The PDK used here is IHP SG13G2 with a modified .lib file: the timing, capacitance and power values were changed, while the .lef, .gds and wire RC files are unchanged. All results below are for the modified .lib, and differ from what the original PDK gives.

**src/rtl/sp_ram_be_pipe.sv**
```systemverilog
// Single-port synchronous RAM with per-byte write enables, req/ready handshake,
// post-reset clear sweep, selectable write-read return mode and optional output register.
module sp_ram_be_pipe #(
  parameter int unsigned DATA_W     = 128,
  parameter int unsigned ADDR_W     = 3,
  parameter int unsigned RD_MODE    = 0,
  parameter int unsigned OUT_REG    = 0,
  parameter bit          CLEAR_INIT = 1'b1
) (
  input  logic                clk,
  input  logic                rst,
  input  logic                req,
  input  logic                we,
  input  logic [ADDR_W-1:0]   addr,
  input  logic [DATA_W/8-1:0] be,
  input  logic [DATA_W-1:0]   data_in,
  output logic                ready,
  output logic [DATA_W-1:0]   data_out,
  output logic                rd_valid
);

  localparam int unsigned NB    = DATA_W / 8;
  localparam int unsigned DEPTH = 1 << ADDR_W;

  typedef enum logic {ST_CLEAR, ST_RUN} state_t;

  state_t              r_state, w_state_nxt;
  logic [ADDR_W-1:0]   r_clr_ptr, w_clr_ptr_nxt;
  logic                w_clr_en;
  logic [DATA_W-1:0]   r_mem [DEPTH];

  logic                w_acc, w_wr, w_ret;
  logic [DATA_W-1:0]   w_old, w_merged, w_rdata;
  logic                r_valid;
  logic [DATA_W-1:0]   r_dout;

  always_ff @(posedge clk) begin
    if (rst) begin
      r_state   <= CLEAR_INIT ? ST_CLEAR : ST_RUN;
      r_clr_ptr <= '0;
    end else begin
      r_state   <= w_state_nxt;
      r_clr_ptr <= w_clr_ptr_nxt;
    end
  end

  always_comb begin
    w_state_nxt   = r_state;
    w_clr_ptr_nxt = r_clr_ptr;
    w_clr_en      = 1'b0;
    case (r_state)
      ST_CLEAR: begin
        w_clr_en      = 1'b1;
        w_clr_ptr_nxt = r_clr_ptr + ADDR_W'(1);
        if (r_clr_ptr == '1) w_state_nxt = ST_RUN;
      end
      ST_RUN:  ;
      default: w_state_nxt = ST_RUN;
    endcase
  end

  assign ready = (r_state == ST_RUN) && !rst;
  assign w_acc = req && ready;
  assign w_wr  = w_acc && we;
  assign w_old = r_mem[addr];

  always_comb begin
    w_merged = w_old;
    for (int unsigned i = 0; i < NB; i++)
      if (be[i]) w_merged[8*i +: 8] = data_in[8*i +: 8];
  end

  // Writes return data only in READ_FIRST / WRITE_FIRST modes
  assign w_ret   = w_acc && (!we || (RD_MODE != 0));
  assign w_rdata = (we && (RD_MODE == 2)) ? w_merged : w_old;

  // Clear sweep and accepted writes never coincide: ready is low during CLEAR
  always_ff @(posedge clk) begin
    if (w_clr_en) begin
      r_mem[r_clr_ptr] <= '0;
    end else if (w_wr) begin
      for (int unsigned i = 0; i < NB; i++)
        if (be[i]) r_mem[addr][8*i +: 8] <= data_in[8*i +: 8];
    end
  end

  if (OUT_REG != 0) begin : g_oreg
    logic              r_p_v;
    logic [DATA_W-1:0] r_p_d;
    always_ff @(posedge clk) begin
      if (rst) begin
        r_p_v   <= 1'b0;
        r_p_d   <= '0;
        r_valid <= 1'b0;
        r_dout  <= '0;
      end else begin
        r_p_v   <= w_ret;
        if (w_ret) r_p_d <= w_rdata;
        r_valid <= r_p_v;
        if (r_p_v) r_dout <= r_p_d;
      end
    end
  end else begin : g_noreg
    always_ff @(posedge clk) begin
      if (rst) begin
        r_valid <= 1'b0;
        r_dout  <= '0;
      end else begin
        r_valid <= w_ret;
        if (w_ret) r_dout <= w_rdata;
      end
    end
  end

  assign rd_valid = r_valid;
  assign data_out = r_dout;

  a_req_known: assert property (@(posedge clk) ready |-> !$isunknown({req, we}));

endmodule

```
**config.mk**
```make
export PLATFORM = ihp-sg13g2
export DESIGN_NAME = sp_ram_be_pipe
export DESIGN_NICKNAME = d
export VERILOG_FILES = /design/src/rtl/sp_ram_be_pipe.sv
export SDC_FILE = /design/constraint.sdc
export NUM_CORES = 1
export LEC_CHECK = 0
export ABC_AREA = 1
export BUFFER_PORTS_ARGS = -buffer_cell sg13g2_buf_2
export CORE_UTILIZATION = 60
export CTS_BUF_LIST = sg13g2_buf_4
export DETAILED_ROUTE_END_ITERATION = 8
export HOLD_SLACK_MARGIN = 0.15
export LIB_FILES = /design/modified/sg13g2_stdcell_typ_1p20V_25C.lib
export PLACE_DENSITY = 0.86
export SKIP_LAST_GASP = 1
export SLEW_MARGIN = 20
export SYNTH_ARGS = -nofsm -noshare
export SYNTH_HDL_FRONTEND = slang
export SYNTH_SLANG_ARGS = --single-unit
```
**constraint.sdc**
```tcl
create_clock -name clk -period 3.3 [get_ports clk]
set_clock_uncertainty 0.2 [all_clocks]
set_input_delay 0.33 -clock clk [delete_from_list [all_inputs] [get_ports clk]]
set_output_delay 0.33 -clock clk [all_outputs]
set_load 0.01 [all_outputs]
```
**ihp-sg13g2_excerpts/config.mk**
```make
# From ihp-sg13g2/config.mk (excerpt)
# The design's config.mk overrides what is set with ?=.
export DONT_USE_CELLS += \
sg13g2_lgcp_1 \
sg13g2_sighold \
sg13g2_slgcp_1 \
sg13g2_dfrbp_2
export MIN_ROUTING_LAYER    ?= Metal2
export MAX_ROUTING_LAYER    ?= Metal5
```
**ihp-sg13g2_excerpts/tech.lef**
```lef
# From ihp-sg13g2/lef/sg13g2_tech.lef (excerpt)
LAYER Metal2
  TYPE ROUTING ;
  DIRECTION VERTICAL ;
  PITCH 0.48 ;
  WIDTH 0.20 ;
END Metal2
LAYER Metal3
  TYPE ROUTING ;
  DIRECTION HORIZONTAL ;
  PITCH 0.42 ;
  WIDTH 0.20 ;
END Metal3
LAYER Metal4
  TYPE ROUTING ;
  DIRECTION VERTICAL ;
  PITCH 0.48 ;
  WIDTH 0.20 ;
END Metal4
LAYER Metal5
  TYPE ROUTING ;
  DIRECTION HORIZONTAL ;
  PITCH 0.42 ;
  WIDTH 0.20 ;
END Metal5
# From ihp-sg13g2/lef/sg13g2_stdcell.lef (excerpt)
SITE CoreSite
  CLASS CORE ;
  SIZE 0.48 BY 3.78 ;
END CoreSite
```
**ihp-sg13g2_excerpts/setRC.tcl**
```tcl
# From ihp-sg13g2/setRC.tcl (excerpt)
# kohm/um and pF/um, for estimates until the routed wires are extracted.
set_layer_rc -layer Metal2 -resistance 2.53519E-03 -capacitance 1.69121E-04
set_layer_rc -layer Metal3 -resistance 1.54329E-03 -capacitance 1.82832E-04
set_layer_rc -layer Metal4 -resistance 6.31424E-04 -capacitance 1.66454E-04
set_layer_rc -layer Metal5 -resistance 6.84051E-04 -capacitance 8.57431E-05
set_wire_rc -signal -resistance 2.07259E-03 -capacitance 1.73072E-04
set_wire_rc -clock -resistance 2.48603E-03 -capacitance 1.44812E-04
```
**ihp-sg13g2_excerpts/modified/cells.lib**
```liberty
/* modified .lib: these are not the original PDK's values */
/* An excerpt, not the whole library; the values are the modified ones that the flow read. It holds,
   for a selection of cell families, the type with the most total area after synthesis of run 1. It
   also covers part of the worst setup path after layout of run 1. Delay tables are given for some
   arcs of that path, cut to the rows and columns near its slews and loads. Of an arc's conditions,
   only those that set its delay on the path are kept. Further tables are examples, with their first
   few index points only. Everything else is left out. */
/* /design/modified/sg13g2_stdcell_typ_1p20V_25C.lib (modified) */
library (sg13g2_stdcell_typ_1p20V_25C) {
  delay_model : table_lookup;
  capacitive_load_unit (1,pf);
  leakage_power_unit : "1pW";
  time_unit : "1ns";
  voltage_unit : "1V";
  nom_voltage : 1.2;
  power_lut_template (POWER_7x7ds1) {
    variable_1 : input_transition_time;
    variable_2 : total_output_net_capacitance;
  }
  lu_table_template (TIMING_DELAY_7x7ds1) {
    variable_1 : input_net_transition;
    variable_2 : total_output_net_capacitance;
  }
  power_lut_template (passive_POWER_7x1ds1) {
    variable_1 : input_transition_time;
  }
  cell (sg13g2_a21oi_1) {
    area : 9.072;
    cell_leakage_power : 165.992;
    pin (Y) {
      direction : "output";
      function : "!((A1*A2)+B1)";
      max_capacitance : 0.3;
      timing () {
        related_pin : "A1";
        timing_sense : negative_unate;
        timing_type : combinational;
        cell_rise (TIMING_DELAY_7x7ds1) {
          index_1 ("0.0186, 0.0966, 0.174");
          index_2 ("0.001, 0.0234");
          values ( \
            "0.0647361, 0.24661", \
            "0.100254, 0.291404", \
            "0.119697, 0.329064" \
          );
        }
      }
    }
    pin (A1) {
      direction : "input";
      capacitance : 0.00304406;
    }
    pin (A2) {
      direction : "input";
      capacitance : 0.00307998;
    }
    pin (B1) {
      direction : "input";
      capacitance : 0.00290707;
    }
  }
  cell (sg13g2_buf_8) {
    area : 23.5872;
    cell_leakage_power : 581.86;
    pin (X) {
      direction : "output";
      function : "A";
      max_capacitance : 2.4;
    }
    pin (A) {
      direction : "input";
      capacitance : 0.00719526;
    }
  }
  cell (sg13g2_dfrbpq_1) {
    area : 48.9888;
    cell_leakage_power : 393.097;
    pin (Q) {
      direction : "output";
      function : "IQ";
      max_capacitance : 0.3;
      timing () {
        related_pin : "CLK";
        timing_sense : non_unate;
        timing_type : rising_edge;
        cell_rise (TIMING_DELAY_7x7ds1) {
          index_1 ("0.0186, 0.0966");
          index_2 ("0.001, 0.0234, 0.039");
          values ( \
            "0.176633, 0.250358, 0.299305", \
            "0.219088, 0.293463, 0.342541" \
          );
        }
      }
    }
    pin (CLK) {
      direction : "input";
      capacitance : 0.0026035;
      internal_power () {
        rise_power (passive_POWER_7x1ds1) {
          index_1 ("0.0186, 0.0966, 0.174");
          values ( \
            "0.00718042, 0.00692933, 0.00694648" \
          );
        }
      }
    }
    pin (D) {
      direction : "input";
      capacitance : 0.00133444;
    }
    pin (RESET_B) {
      direction : "input";
      capacitance : 0.00478146;
    }
    ff (IQ,IQN) {
      clear : "RESET_B'";
      clocked_on : "CLK";
      next_state : "D";
    }
  }
  cell (sg13g2_dlygate4sd3_1) {
    area : 16.3296;
    pin (X) {
      direction : "output";
      function : "A";
      max_capacitance : 0.3;
      timing () {
        related_pin : "A";
        timing_sense : positive_unate;
        timing_type : combinational;
        cell_rise (TIMING_DELAY_7x7ds1) {
          index_1 ("0.0186, 0.0966");
          index_2 ("0.001, 0.0234, 0.039");
          values ( \
            "0.369205, 0.452562, 0.500544", \
            "0.412666, 0.496064, 0.543959" \
          );
        }
      }
    }
    pin (A) {
      direction : "input";
      capacitance : 0.00126147;
    }
  }
  cell (sg13g2_inv_1) {
    area : 5.4432;
    cell_leakage_power : 85.0543;
    pin (Y) {
      direction : "output";
      function : "!(A)";
      max_capacitance : 0.3;
    }
    pin (A) {
      direction : "input";
      capacitance : 0.00301082;
    }
  }
  cell (sg13g2_inv_4) {
    area : 10.8864;
    pin (Y) {
      direction : "output";
      function : "!(A)";
      max_capacitance : 1.2;
      timing () {
        related_pin : "A";
        timing_sense : negative_unate;
        timing_type : combinational;
        cell_fall (TIMING_DELAY_7x7ds1) {
          index_1 ("0.0966, 0.174, 0.3294");
          index_2 ("0.001, 0.0936, 0.156");
          values ( \
            "0.0380566, 0.140036, 0.185124", \
            "0.0475213, 0.180436, 0.233677", \
            "0.0593272, 0.240921, 0.30949" \
          );
        }
      }
    }
    pin (A) {
      direction : "input";
      capacitance : 0.0117822;
    }
  }
  cell (sg13g2_nand2_1) {
    area : 7.2576;
    cell_leakage_power : 116.994;
    pin (Y) {
      direction : "output";
      function : "!(A*B)";
      max_capacitance : 0.3;
      timing () {
        related_pin : "B";
        timing_sense : negative_unate;
        timing_type : combinational;
        cell_rise (TIMING_DELAY_7x7ds1) {
          index_1 ("0.0186, 0.0966, 0.174, 0.3294");
          index_2 ("0.001, 0.0234");
          values ( \
            "0.0296566, 0.101065", \
            "0.058505, 0.14949", \
            "0.0738504, 0.188272", \
            "0.0941381, 0.249033" \
          );
        }
      }
      internal_power () {
        related_pin : "B";
        rise_power (POWER_7x7ds1) {
          index_1 ("0.0186, 0.0966");
          index_2 ("0.001, 0.0234");
          values ( \
            "0.00147698, 0.00158869", \
            "0.00136147, 0.00148561" \
          );
        }
      }
    }
    pin (A) {
      direction : "input";
      capacitance : 0.00294365;
    }
    pin (B) {
      direction : "input";
      capacitance : 0.00303768;
    }
  }
  cell (sg13g2_nor2_2) {
    area : 10.8864;
    pin (Y) {
      direction : "output";
      function : "!(A+B)";
      max_capacitance : 0.3;
      timing () {
        related_pin : "A";
        timing_sense : negative_unate;
        timing_type : combinational;
        cell_rise (TIMING_DELAY_7x7ds1) {
          index_1 ("0.0186, 0.0966, 0.174");
          index_2 ("0.001, 0.0234");
          values ( \
            "0.0492433, 0.132754", \
            "0.0784101, 0.171122", \
            "0.093238, 0.200913" \
          );
        }
      }
    }
    pin (A) {
      direction : "input";
      capacitance : 0.00580332;
    }
    pin (B) {
      direction : "input";
      capacitance : 0.00560432;
    }
  }
  cell (sg13g2_nor2b_1) {
    area : 9.072;
    cell_leakage_power : 87.2729;
    pin (Y) {
      direction : "output";
      function : "!(A+!B_N)";
      max_capacitance : 0.3;
    }
    pin (A) {
      direction : "input";
      capacitance : 0.00292348;
    }
    pin (B_N) {
      direction : "input";
      capacitance : 0.00226593;
    }
  }
  cell (sg13g2_o21ai_1) {
    area : 9.072;
    cell_leakage_power : 149.435;
    pin (Y) {
      direction : "output";
      function : "!((A1+A2)*B1)";
      max_capacitance : 0.3;
      timing () {
        related_pin : "B1";
        timing_sense : negative_unate;
        timing_type : combinational;
        when : "(!A1 * A2)";
        cell_rise (TIMING_DELAY_7x7ds1) {
          index_1 ("0.0186, 0.0966, 0.174");
          index_2 ("0.001, 0.0234");
          values ( \
            "0.0269976, 0.106979", \
            "0.0514918, 0.151674", \
            "0.0643877, 0.188953" \
          );
        }
      }
      internal_power () {
        related_pin : "B1";
        rise_power (POWER_7x7ds1) {
          index_1 ("0.0186, 0.0966, 0.174");
          index_2 ("0.001, 0.0234, 0.039");
          values ( \
            "0.00107021, 0.00139475, 0.00138993", \
            "0.000973288, 0.00124559, 0.00127022", \
            "0.00106699, 0.00115418, 0.00124035" \
          );
        }
      }
    }
    pin (A1) {
      direction : "input";
      capacitance : 0.00384357;
    }
    pin (A2) {
      direction : "input";
      capacitance : 0.00380828;
    }
    pin (B1) {
      direction : "input";
      capacitance : 0.00365898;
    }
  }
  cell (sg13g2_tiehi) {
    area : 7.2576;
    cell_leakage_power : 73.7439;
    pin (L_HI) {
      direction : "output";
      function : "1";
    }
  }
}
```
# results with the modified .lib
Word-level counts from Yosys, hierarchy flattened

Memory sizes are Yosys's and may differ from the RTL's. A register that Yosys moved wholly into a read port is not among the register bits.
Index checks and enable logic that the tools add are counted.

Eq/ne operators: 1
Reductions and logical operators: 7
Add/subtract/negate cells: 1
Multiplexer cells: 70

Operators with widths:

| cell                                                           | count |
|---|---|
| 128-bit two-way mux                                            | 1 |
| 128-bit OR reduction                                           | 1 |
| 1-bit two-way mux                                              | 67 |
| 16-bit two-way mux                                             | 1 |
| 1-bit logical AND                                              | 4 |
| 3-bit by 1-bit adder with 3-bit output (second input constant) | 1 |
| 3-bit == test (second input constant)                          | 1 |
| 3-bit two-way mux                                              | 1 |
| 1-bit logical NOT                                              | 2 |

Memories kept: 1
Input port bits: 151
RAM bits: 1024
Flip-flop bits (word level): 5
Word-level logic and storage cells: 83

Memories:

| memory | words | width | rd ports | clocked after Yosys merged registers in | write ports | line | text |
|---|---|---|---|---|---|---|---|
| r_mem  | 8     | 128   | 1        | 1                                       | 1           | 30   | `logic [DATA_W-1:0] r_mem [DEPTH];` |

Depth between registers and ports, before layout

Gate-level depths: netlist of run 1.

Depth after elaboration: 9
Mapped depth: 22
Mapped depth without buffers: 13

Worst setup path after synthesis of run 1

No wires, ideal clock.

Path kind: input port to flip-flop
Start point: input port rst
End point: memory r_mem[2][103]
Stages: 20
Path slack: 1.027 ns
Data arrival time: 1.935 ns
Buffers on the path: 10
Required time: 2.962 ns
Library setup time: 0.138 ns
Path through: buf_8 inv_4 buf_8 nand3_1 nor2b_2 buf_8 buf_16 o21ai_1 nand2_2 nor2_2 nand2_2 buf_8 buf_16 o21ai_1 buf_8 buf_16 buf_8 buf_8 nand4_1 nand2_2

Word-level cells in the longest chain between the ends: 9

Ends and longest elaborated chain:

| what                                                               | line | text |
|---|---|---|
| from (decl)                                                        | 11   | `input logic rst,` |
| 1-bit logical NOT (*)                                              | 62   | `assign ready = (r_state == ST_RUN) && !rst;` |
| 1-bit logical AND (*)                                              | 62   |  |
| 1-bit logical AND (*)                                              | 63   | `assign w_acc = req && ready;` |
| 1-bit logical AND (*)                                              | 64   | `assign w_wr = w_acc && we;` |
| 1-bit two-way mux                                                  | 81   | `end else if (w_wr) begin` |
| 1-bit two-way mux                                                  | 79   | `if (w_clr_en) begin` |
| 1-bit two-way mux (not written as such)                            | 83   | `if (be[i]) r_mem[addr][8*i +: 8] <= data_in[8*i +: 8];` |
| 128-bit OR reduction (no source line)                              | n/a  |  |
| 128-bit two-way mux (no source line), or another cell as far along | n/a  |  |
| to (decl)                                                          | 30   |  |

Mark *: on every way between the ends. The rest lies on a longest branch, timed or not.

Worst setup path in the final report of run 1

Start point: input port rst
End point: memory r_mem[5][25]

The elaborated chain is that of the path after synthesis.

Cells and area after synthesis of run 1, for the excerpt's cell types

Cells by type:

| library cell     | count | total area (µm²) |
|---|---|---|
| dfrbpq_1         | 1157  | 56680.0 |
| nand2_1          | 1615  | 11721.0 |
| o21ai_1          | 523   | 4744.7 |
| a21oi_1          | 513   | 4653.9 |
| buf_8            | 165   | 3891.9 |
| inv_1            | 696   | 3788.5 |
| nor2b_1          | 128   | 1161.2 |
| nor2_2           | 6     | 65.3 |
| inv_4            | 1     | 10.9 |
| tiehi            | 1     | 7.3 |
| other types (14) | 2987  | 31088.5 |
| total            | 7792  | 117813.2 |

Worst setup path after layout of run 1, arc by arc

With extracted wires. A load is pins plus wire; the timer also models wire resistance, so a delay can differ from the table's value at that load.

Path kind: input port to flip-flop
Arrival at the input port: 0.3300 ns

Arc by arc:

| library cell  | timing arc | transitions  | wire delay to the input (ns) | input slew (ns) | output load (pF) | arc delay (ns) | output arrival (ns) |
|---|---|---|---|---|---|---|---|
| dlygate4sd3_1 | A to X     | rise to rise | 0.0001                       | 0.0001          | 0.0054           | 0.3754         | 0.7054 |
| buf_2         | A to X     | rise to rise | 0.0001                       | 0.0460          | 0.0581           | 0.1645         | 0.8700 |
| inv_4         | A to Y     | rise to fall | 0.0042                       | 0.1339          | 0.0065           | 0.0495         | 0.9237 |
| nand3_1       | B to Y     | fall to rise | 0.0000                       | 0.0344          | 0.0095           | 0.0676         | 0.9913 |
| nor2b_2       | A to Y     | rise to fall | 0.0001                       | 0.0696          | 0.0148           | 0.0685         | 1.0599 |
| buf_2         | A to X     | fall to fall | 0.0002                       | 0.0501          | 0.0244           | 0.1148         | 1.1749 |
| o21ai_1       | B1 to Y    | fall to rise | 0.0002                       | 0.0532          | 0.0057           | 0.0567         | 1.2318 |
| nand2_1       | B to Y     | rise to fall | 0.0001                       | 0.1005          | 0.0087           | 0.1085         | 1.3404 |
| nor2_2        | A to Y     | fall to rise | 0.0001                       | 0.0788          | 0.0227           | 0.1594         | 1.4999 |
| nand2_2       | A to Y     | rise to fall | 0.0002                       | 0.1410          | 0.0461           | 0.2102         | 1.7102 |
| nand2_2       | A to Y     | fall to rise | 0.0007                       | 0.1842          | 0.0067           | 0.0710         | 1.7820 |
| nand2_2       | A to Y     | rise to fall | 0.0001                       | 0.0580          | 0.0150           | 0.0808         | 1.8628 |
| nor2_2        | A to Y     | fall to rise | 0.0001                       | 0.0674          | 0.0126           | 0.1138         | 1.9767 |
| buf_2         | A to X     | rise to rise | 0.0001                       | 0.0923          | 0.0674           | 0.2036         | 2.1804 |
| buf_2         | A to X     | rise to rise | 0.0013                       | 0.1532          | 0.0369           | 0.1786         | 2.3602 |
| buf_1         | A to X     | rise to rise | 0.0022                       | 0.0926          | 0.0450           | 0.2219         | 2.5843 |
| buf_1         | A to X     | rise to rise | 0.0010                       | 0.2014          | 0.0352           | 0.2235         | 2.8089 |
| nand4_1       | A to Y     | rise to fall | 0.0008                       | 0.1599          | 0.0095           | 0.1947         | 3.0044 |
| nand2_1       | B to Y     | fall to rise | 0.0002                       | 0.1707          | 0.0052           | 0.0943         | 3.0988 |
| dlygate4sd3_1 | A to X     | rise to rise | 0.0001                       | 0.0684          | 0.0028           | 0.4038         | 3.5026 |

Data arrival time: 3.5026 ns
Required time: 3.6560 ns
Path slack: 0.1533 ns

# results with the modified .lib
==> impl_metrics.env, run 1 <==
export IMPL_status="complete, but fails checks"
export IMPL_violations="max-fanout violations"
export IMPL_critPathCaptureType="flip-flop"
export IMPL_cts_buffers=311
export IMPL_min_period_ps=3150
export IMPL_grt_total_usage=0.159
export IMPL_fin_crit_sh=0.954
export IMPL_drc=0
export IMPL_first_pass_iters=5
export IMPL_overflow=0
export IMPL_ant_nets=0
export IMPL_path_class="in -> reg"
export IMPL_fin_cells=10800
export IMPL_dp_cells=9607
export IMPL_switching_share=0.262
export IMPL_die_w_microns=478
export IMPL_clk_pin_slew_ps=40
export IMPL_crit_path_max_incr_delay_ps=400
export IMPL_relSlewSlack=0.812
export IMPL_critPathRequiredTime_ps=3660
export IMPL_drv_cap=0
export IMPL_grt_max_degree=17
export IMPL_areaGrowthSynthToFinish_pct=22.5
export IMPL_synthesis_area_sq_um=118000
export IMPL_placementRows=116
export IMPL_holdWs_ps=142
export IMPL_p_per_area_nw_per_um2=144
export IMPL_worstSkewPairLatency_ps=680
export IMPL_ys_ff_latch=1157
export IMPL_synth_cells=7792
export IMPL_rsz0062_at_grt="no"
export IMPL_dieArea_sq_um=229000
export IMPL_crit_chain="dlygate4sd3_1 -> buf_2 -> inv_4 -> nand3_1 -> nor2b_2 -> buf_2 -> o21ai_1 -> nand2_1 -> nor2_2 -> nand2_2 -> nand2_2 -> nand2_2 -> nor2_2 -> buf_2 -> buf_2 -> buf_1 -> buf_1 -> nand4_1 -> nand2_1 -> dlygate4sd3_1"
export IMPL_wl_per_cell_microns=26.9
export IMPL_hp_class="reg -> reg"
export IMPL_drt_total_wl_microns=290000
export IMPL_grt_first_pass_wirelength_microns=444000
export IMPL_peakVddDrop_mv=4.82
export IMPL_cp_top_family="buffers and inverters"
export IMPL_ys_top_cells_by_area="dfrbpq_1 (48%), nand2_1 (9.9%), nand4_1 (9.5%), nand2_2 (5.3%), o21ai_1 (4.0%)"
export IMPL_io_pins=281
export IMPL_reg2reg_depth=17
export IMPL_cts_max_level=6
export IMPL_synthDominantCellAreaShare=0.481
export IMPL_holdPathStages=2
export IMPL_tightest_slew_ps=471
export IMPL_p_clk_frac=0.289
export IMPL_drv_fanout=1
export IMPL_crit_top_cell="buf_2"
export IMPL_gp_congestion=0.506
export IMPL_cts_root_buf="buf_4"
export IMPL_finalSetupTns_ps=0
export IMPL_synth_top_area_cell="dfrbpq_1"
export IMPL_drive_above_1_share=0.133
export IMPL_cts_buffer_depth=4
export IMPL_critPathMaxFanout=8
export IMPL_slew_violations=0
export IMPL_fp_dieH_microns=478
export IMPL_p_leak_uw=4.75
export IMPL_viasPerCell=6.18
export IMPL_fill_cells=7971
export IMPL_power_frac_seq=0.607
export IMPL_cp_slowest_cell="dlygate4sd3_1"
export IMPL_grt_pass1_vias=63300
export IMPL_io_buffers=280
export IMPL_final_hold_viol_count=0
export IMPL_p_comb_frac=0.105
export IMPL_placed_cell_area_sq_um=127000
export IMPL_tap_cells=0
export IMPL_drt_initial_drc_count=5889
export IMPL_finalSetupViolCount=0
export IMPL_cts_tree="done"
export IMPL_crit_cells=20
export IMPL_ys_warn_count=1
export IMPL_final_nets=10800
export IMPL_final_area_sq_um=144000
export IMPL_num_vias=66700
export IMPL_ys_types=24
export IMPL_coreArea_sq_um=194000
export IMPL_fmaxAchievable_ghz=0.318
export IMPL_p_int_uw=15300
export IMPL_diodes=0
export IMPL_final_core_util=0.744
export IMPL_antenna_found_initial=5
export IMPL_crit_buf_inv=9
export IMPL_synth_ff_type="dfrbpq_1"
export IMPL_cp_start_kind="input port"
export IMPL_switchingPower_uw=5430
export IMPL_avgSynthCellArea_sq_um=15.1
export IMPL_initial_core_util=0.607
export IMPL_yosysSeqAreaShare=0.481
export IMPL_clock_sinks=1157
export IMPL_place_hpwl_microns=201000
export IMPL_crit_arrival_ps=3500
## final cells by class
type                       count  area [sq um]  share of cell area
timing repair buffer        2198         23200               0.161
tie                         1157          8400              0.0582
multi-input combinational   5059         46200               0.320
clock inverter               103           611             0.00424
sequential                  1157         56700               0.393
clock buffer                 337          4890              0.0339
inverter                     777          4380              0.0304
## kinds of logic (layout without fill, tap and decap cells)
kind of cell           Yosys count  in the layout  share of synthesized area
buffers and inverters         1575           3415                      0.127
and+or+nand+nor               3879           3879                      0.298
other                            1           1157                  0.0000616
DFF                           1157           1157                      0.481
AOI/OAI and AO/OA             1180           1180                     0.0933
## worst paths after layout
kind,from,to,slack (ps)
setup / recovery,rst,r_mem[5][25],150
hold / removal,r_mem[1][83],r_mem[1][83],140
setup reg to reg,r_state,r_mem[5][25],160
hold reg to reg,r_mem[1][83],r_mem[1][83],140
## layout by cell type, fill, tap and decap left out, drive strengths merged
cell type    synthesis  layout
nor3                 3       3
a21oi              513     513
a22oi              128     128
tiehi                1    1157
nand2b             128     128
nor2b              129     129
nand4             1024    1024
nand3              390     390
a21o                16      16
dlygate4sd3          0     715
dfrbpq            1157    1157
nor2                13      13
o21ai              523     523
inv                777     880
nand2             2192    2192
buf                798    1820
## state kept, by name, indices dropped and copies added (netlist names)
register and count:
data_out 128, r_clr_ptr 3, r_mem 1024, r_state 1, rd_valid 1
## stage by stage
step,setup slack [ps],power [uW]
after global routing,9.76,21500
after CTS,5.36,20400
after floorplan,1030,14100
final,153,20700
after global placement,69.5,14500
after detailed placement,-81.5,14600
## power groups by stage
stage | Sequential, uW | Combinational [uW] | Clock, uW
final | 12600 | 2170 | 5990
after global routing | 12600 | 2370 | 6530
after CTS | 12600 | 2010 | 5810
after detailed placement | 12800 | 1820 | 0
after global placement | 12800 | 1760 | 0
after floorplan | 12700 | 1410 | 0
## worst register-to-register path, delay by kind of cell (launching register included)
kind	cells	stage delay [ps]
buffers and inverters	6	1330
AND/OR/NAND/NOR	10	1170
flip-flops	1	240
AO/OA/AOI/OAI	1	60
## routing by layer
layer   vias up  track usage  routed length (microns)
Metal1    31700            -                        -
Metal2    30500        0.400                   140000
Metal3     4396        0.229                   118000
Metal4       93       0.0220                    31300
Metal5        -      0.00123                      937
## repair_timing
action,CTS,global route
hold buffers,684,31
gates resized for setup,0,40
hold endpoints to repair,1032,84
endpoints found under the setup margin,0,161
setup buffers,0,26
## cell usage after synthesis (7+ instances only)
| master | instances |
|---|---|
| nor2_1 | 7 |
| nand3_1 | 390 |
| nand4_1 | 1024 |
| nand2_1 | 1615 |
| dfrbpq_1 | 1157 |
| a21o_1 | 16 |
| a21oi_1 | 513 |
| buf_1 | 308 |
| nand2b_1 | 128 |
| buf_2 | 98 |
| inv_1 | 696 |
| buf_4 | 218 |
| inv_2 | 80 |
| buf_8 | 165 |
| nor2b_1 | 128 |
| buf_16 | 9 |
| a22oi_1 | 128 |
| nand2_2 | 577 |
| o21ai_1 | 523 |
Note: power is estimated with default switching activity, not from simulation.
==> inputs of run 2 (changes only) <==
--- a/config.mk
+++ b/config.mk
@@ -18,3 +18,4 @@
 export SYNTH_ARGS = -nofsm -noshare
 export SYNTH_HDL_FRONTEND = slang
 export SYNTH_SLANG_ARGS = --single-unit
+export TNS_END_PERCENT = 1
==> constraint.sdc (replaced) <==
create_clock -name clk -period 3.1 [get_ports clk]
set_clock_uncertainty 0.2 [all_clocks]
set_input_delay 0.31 -clock clk [delete_from_list [all_inputs] [get_ports clk]]
set_output_delay 0.31 -clock clk [all_outputs]
set_load 0.01 [all_outputs]
# results with the modified .lib
==> run 2 against run 1 <==
Against the previous run: the run still ends with max-fanout violations unresolved; sequential share of layout area is 0.32 points lower; via count increased by 1.3%; non-clock buffer count rose by 104; wire length up 0.84%; worst hold slack got worse by 5.1 ps; worst setup slack worse by 98 ps; clock power is 5.8% higher; sequential power rose by 6%; die area unchanged; global-route usage is 0.21 points higher; critical endpoint is now r_mem[4][117].
==> impl_metrics.env, run 2 (synthesized netlist as in run 1, its figures left out) <==
export IMPL_status="complete, but fails checks"
export IMPL_violations="max-fanout violations"
export IMPL_viasPerCell=6.20
export IMPL_pre_cts_ws_ps=-233
export IMPL_final_area_sq_um=146000
export IMPL_worstSkewPairLatency_ps=690
export IMPL_critPathCaptureType="flip-flop"
export IMPL_largest_register="r_mem"
export IMPL_clock_sinks=1157
export IMPL_initial_core_util=0.607
export IMPL_crit_path_max_incr_delay_ps=390
export IMPL_crit_arrival_ps=3400
export IMPL_crit_chain="nand3_1 -> nor2b_2 -> buf_4 -> o21ai_1 -> nand2_1 -> nor2_2 -> buf_1 -> buf_1 -> nand3_1 -> nand2_2 -> nor2_2 -> buf_4 -> buf_2 -> buf_1 -> buf_2 -> buf_1 -> nand4_1 -> nand2_1 -> dlygate4sd3_1"
export IMPL_fin_crit_sh=0.982
export IMPL_drv_fanout=1
export IMPL_first_pass_iters=6
export IMPL_drc=0
export IMPL_dieArea_sq_um=229000
export IMPL_crit_top_cell="buf_1"
export IMPL_critPathRequiredTime_ps=3460
export IMPL_overflow=0
export IMPL_total_power_uw=22100
export IMPL_grt_max_degree=17
export IMPL_wl_per_cell_microns=26.9
export IMPL_hp_class="reg -> reg"
export IMPL_num_vias=67600
export IMPL_grt_first_pass_wirelength_microns=450000
export IMPL_cts_max_level=6
export IMPL_mostFrequentLayoutCell="nand2_1"
export IMPL_timing_final_ws_setup_ps=54.9
export IMPL_antenna_found_initial=4
export IMPL_fp_dieH_microns=478
export IMPL_cts_tree="done"
export IMPL_diodes=0
export IMPL_die_w_microns=478
export IMPL_tightest_slew_ps=502
export IMPL_min_period_ps=3050
export IMPL_critPathMaxFanout=8
export IMPL_drv_cap=0
export IMPL_rsz0062_at_grt="yes"
export IMPL_cts_buffer_depth=4
export IMPL_cts_root_buf="buf_4"
export IMPL_grt_total_usage=0.161
export IMPL_final_hold_viol_count=0
export IMPL_grt_pass1_vias=63700
export IMPL_fmaxAchievable_ghz=0.328
export IMPL_slew_violations=0
export IMPL_place_hpwl_microns=202000
export IMPL_layout_cells_most_common_list="nand2_1 (1,615), dfrbpq_1 (1,157), tiehi (1,157)"
export IMPL_finalSetupViolCount=0
export IMPL_clk_pin_slew_ps=50
export IMPL_cp_start_kind="flip-flop"
export IMPL_drive_above_1_share=0.137
export IMPL_cts_buffers=308
export IMPL_final_nets=10900
export IMPL_tap_cells=0
export IMPL_gp_congestion=0.508
export IMPL_io_buffers=280
export IMPL_relSlewSlack=0.800
export IMPL_placementRows=116
export IMPL_path_class="reg -> reg"
export IMPL_coreArea_sq_um=194000
export IMPL_areaGrowthSynthToFinish_pct=23.5
export IMPL_ant_nets=0
export IMPL_p_leak_uw=4.69
export IMPL_placed_cell_area_sq_um=128000
export IMPL_holdWs_ps=137
export IMPL_p_per_area_nw_per_um2=152
export IMPL_peakVddDrop_mv=6.72
export IMPL_largest_register_ffs=1024
export IMPL_cp_slowest_cell="dlygate4sd3_1"
export IMPL_io_pins=281
export IMPL_drt_total_wl_microns=293000
export IMPL_drt_initial_drc_count=6077
run 2: cell count changes in the layout (fill, tap and decap cells not counted):
cell	delta
dlygate4sd3_1	+28
buf_4	+12
inv_2	-5
inv_1	+11
inv_4	-1
dfrbpq_2	-1
buf_1	+13
buf_2	+51
dfrbpq_1	+1
run 2: cell type report:
cell class,count,area (sq um)
flip-flops and latches,1157,56700
fillers,7804,48500
multi-input cells,5059,46200
repair buffers,2302,24400
tie cells,1157,8400
clock buffers,337,4890
inverters,777,4380
clock inverters,108,622
run 2: timing repair:
item                                   4_1_cts  5_1_grt
hold buffers                               728       15
gates resized for setup                      0       75
setup buffers                                0       16
endpoints found under the hold margin     1044       36
setup endpoints to repair                    0      321
run 2: power by group:
part,internal (uW),total [uW],switching [uW]
Sequential,13300,13400,92.8
Combinational,601,2340,1740
Clock,2420,6340,3920
Total,16300,22100,5750
run 2: per-stage QoR:
stage / TNS, ps / std cells / utilization
after floorplan: 0 / 8948 / -
after global placement: -24650 / 9692 / 0.657
after detailed placement: -30920 / 9693 / 0.657
after CTS: 0 / 10900 / 0.747
after global routing: -406 / 10900 / 0.750
final: 0 / 10900 / 0.750
run 2: critical path, delay by kind of cell, from the launching register on:
kind | cells | cell delay, ps
simple gates | 9 | 850
flops | 1 | 280
compound gates | 1 | 60
buf+inv | 9 | 1520
run 2: final timing paths:
kind	slack [ps]	startpoint	endpoint	cells past startpoint
worst max-delay path	50	r_state	r_mem[4][117]	19
worst min register to register	140	r_mem[2][77]	r_mem[2][77]	2
worst min-delay path	140	r_mem[2][77]	r_mem[2][77]	2
worst max register to register	50	r_state	r_mem[4][117]	19
run 2: routing by layer:
layer | wire (microns) | global-route usage | vias up
Metal1 | - | - | 31900
Metal2 | 143000 | 0.411 | 31000
Metal3 | 118000 | 0.231 | 4556
Metal4 | 30600 | 0.0184 | 126
Metal5 | 1290 | 0.00145 | -
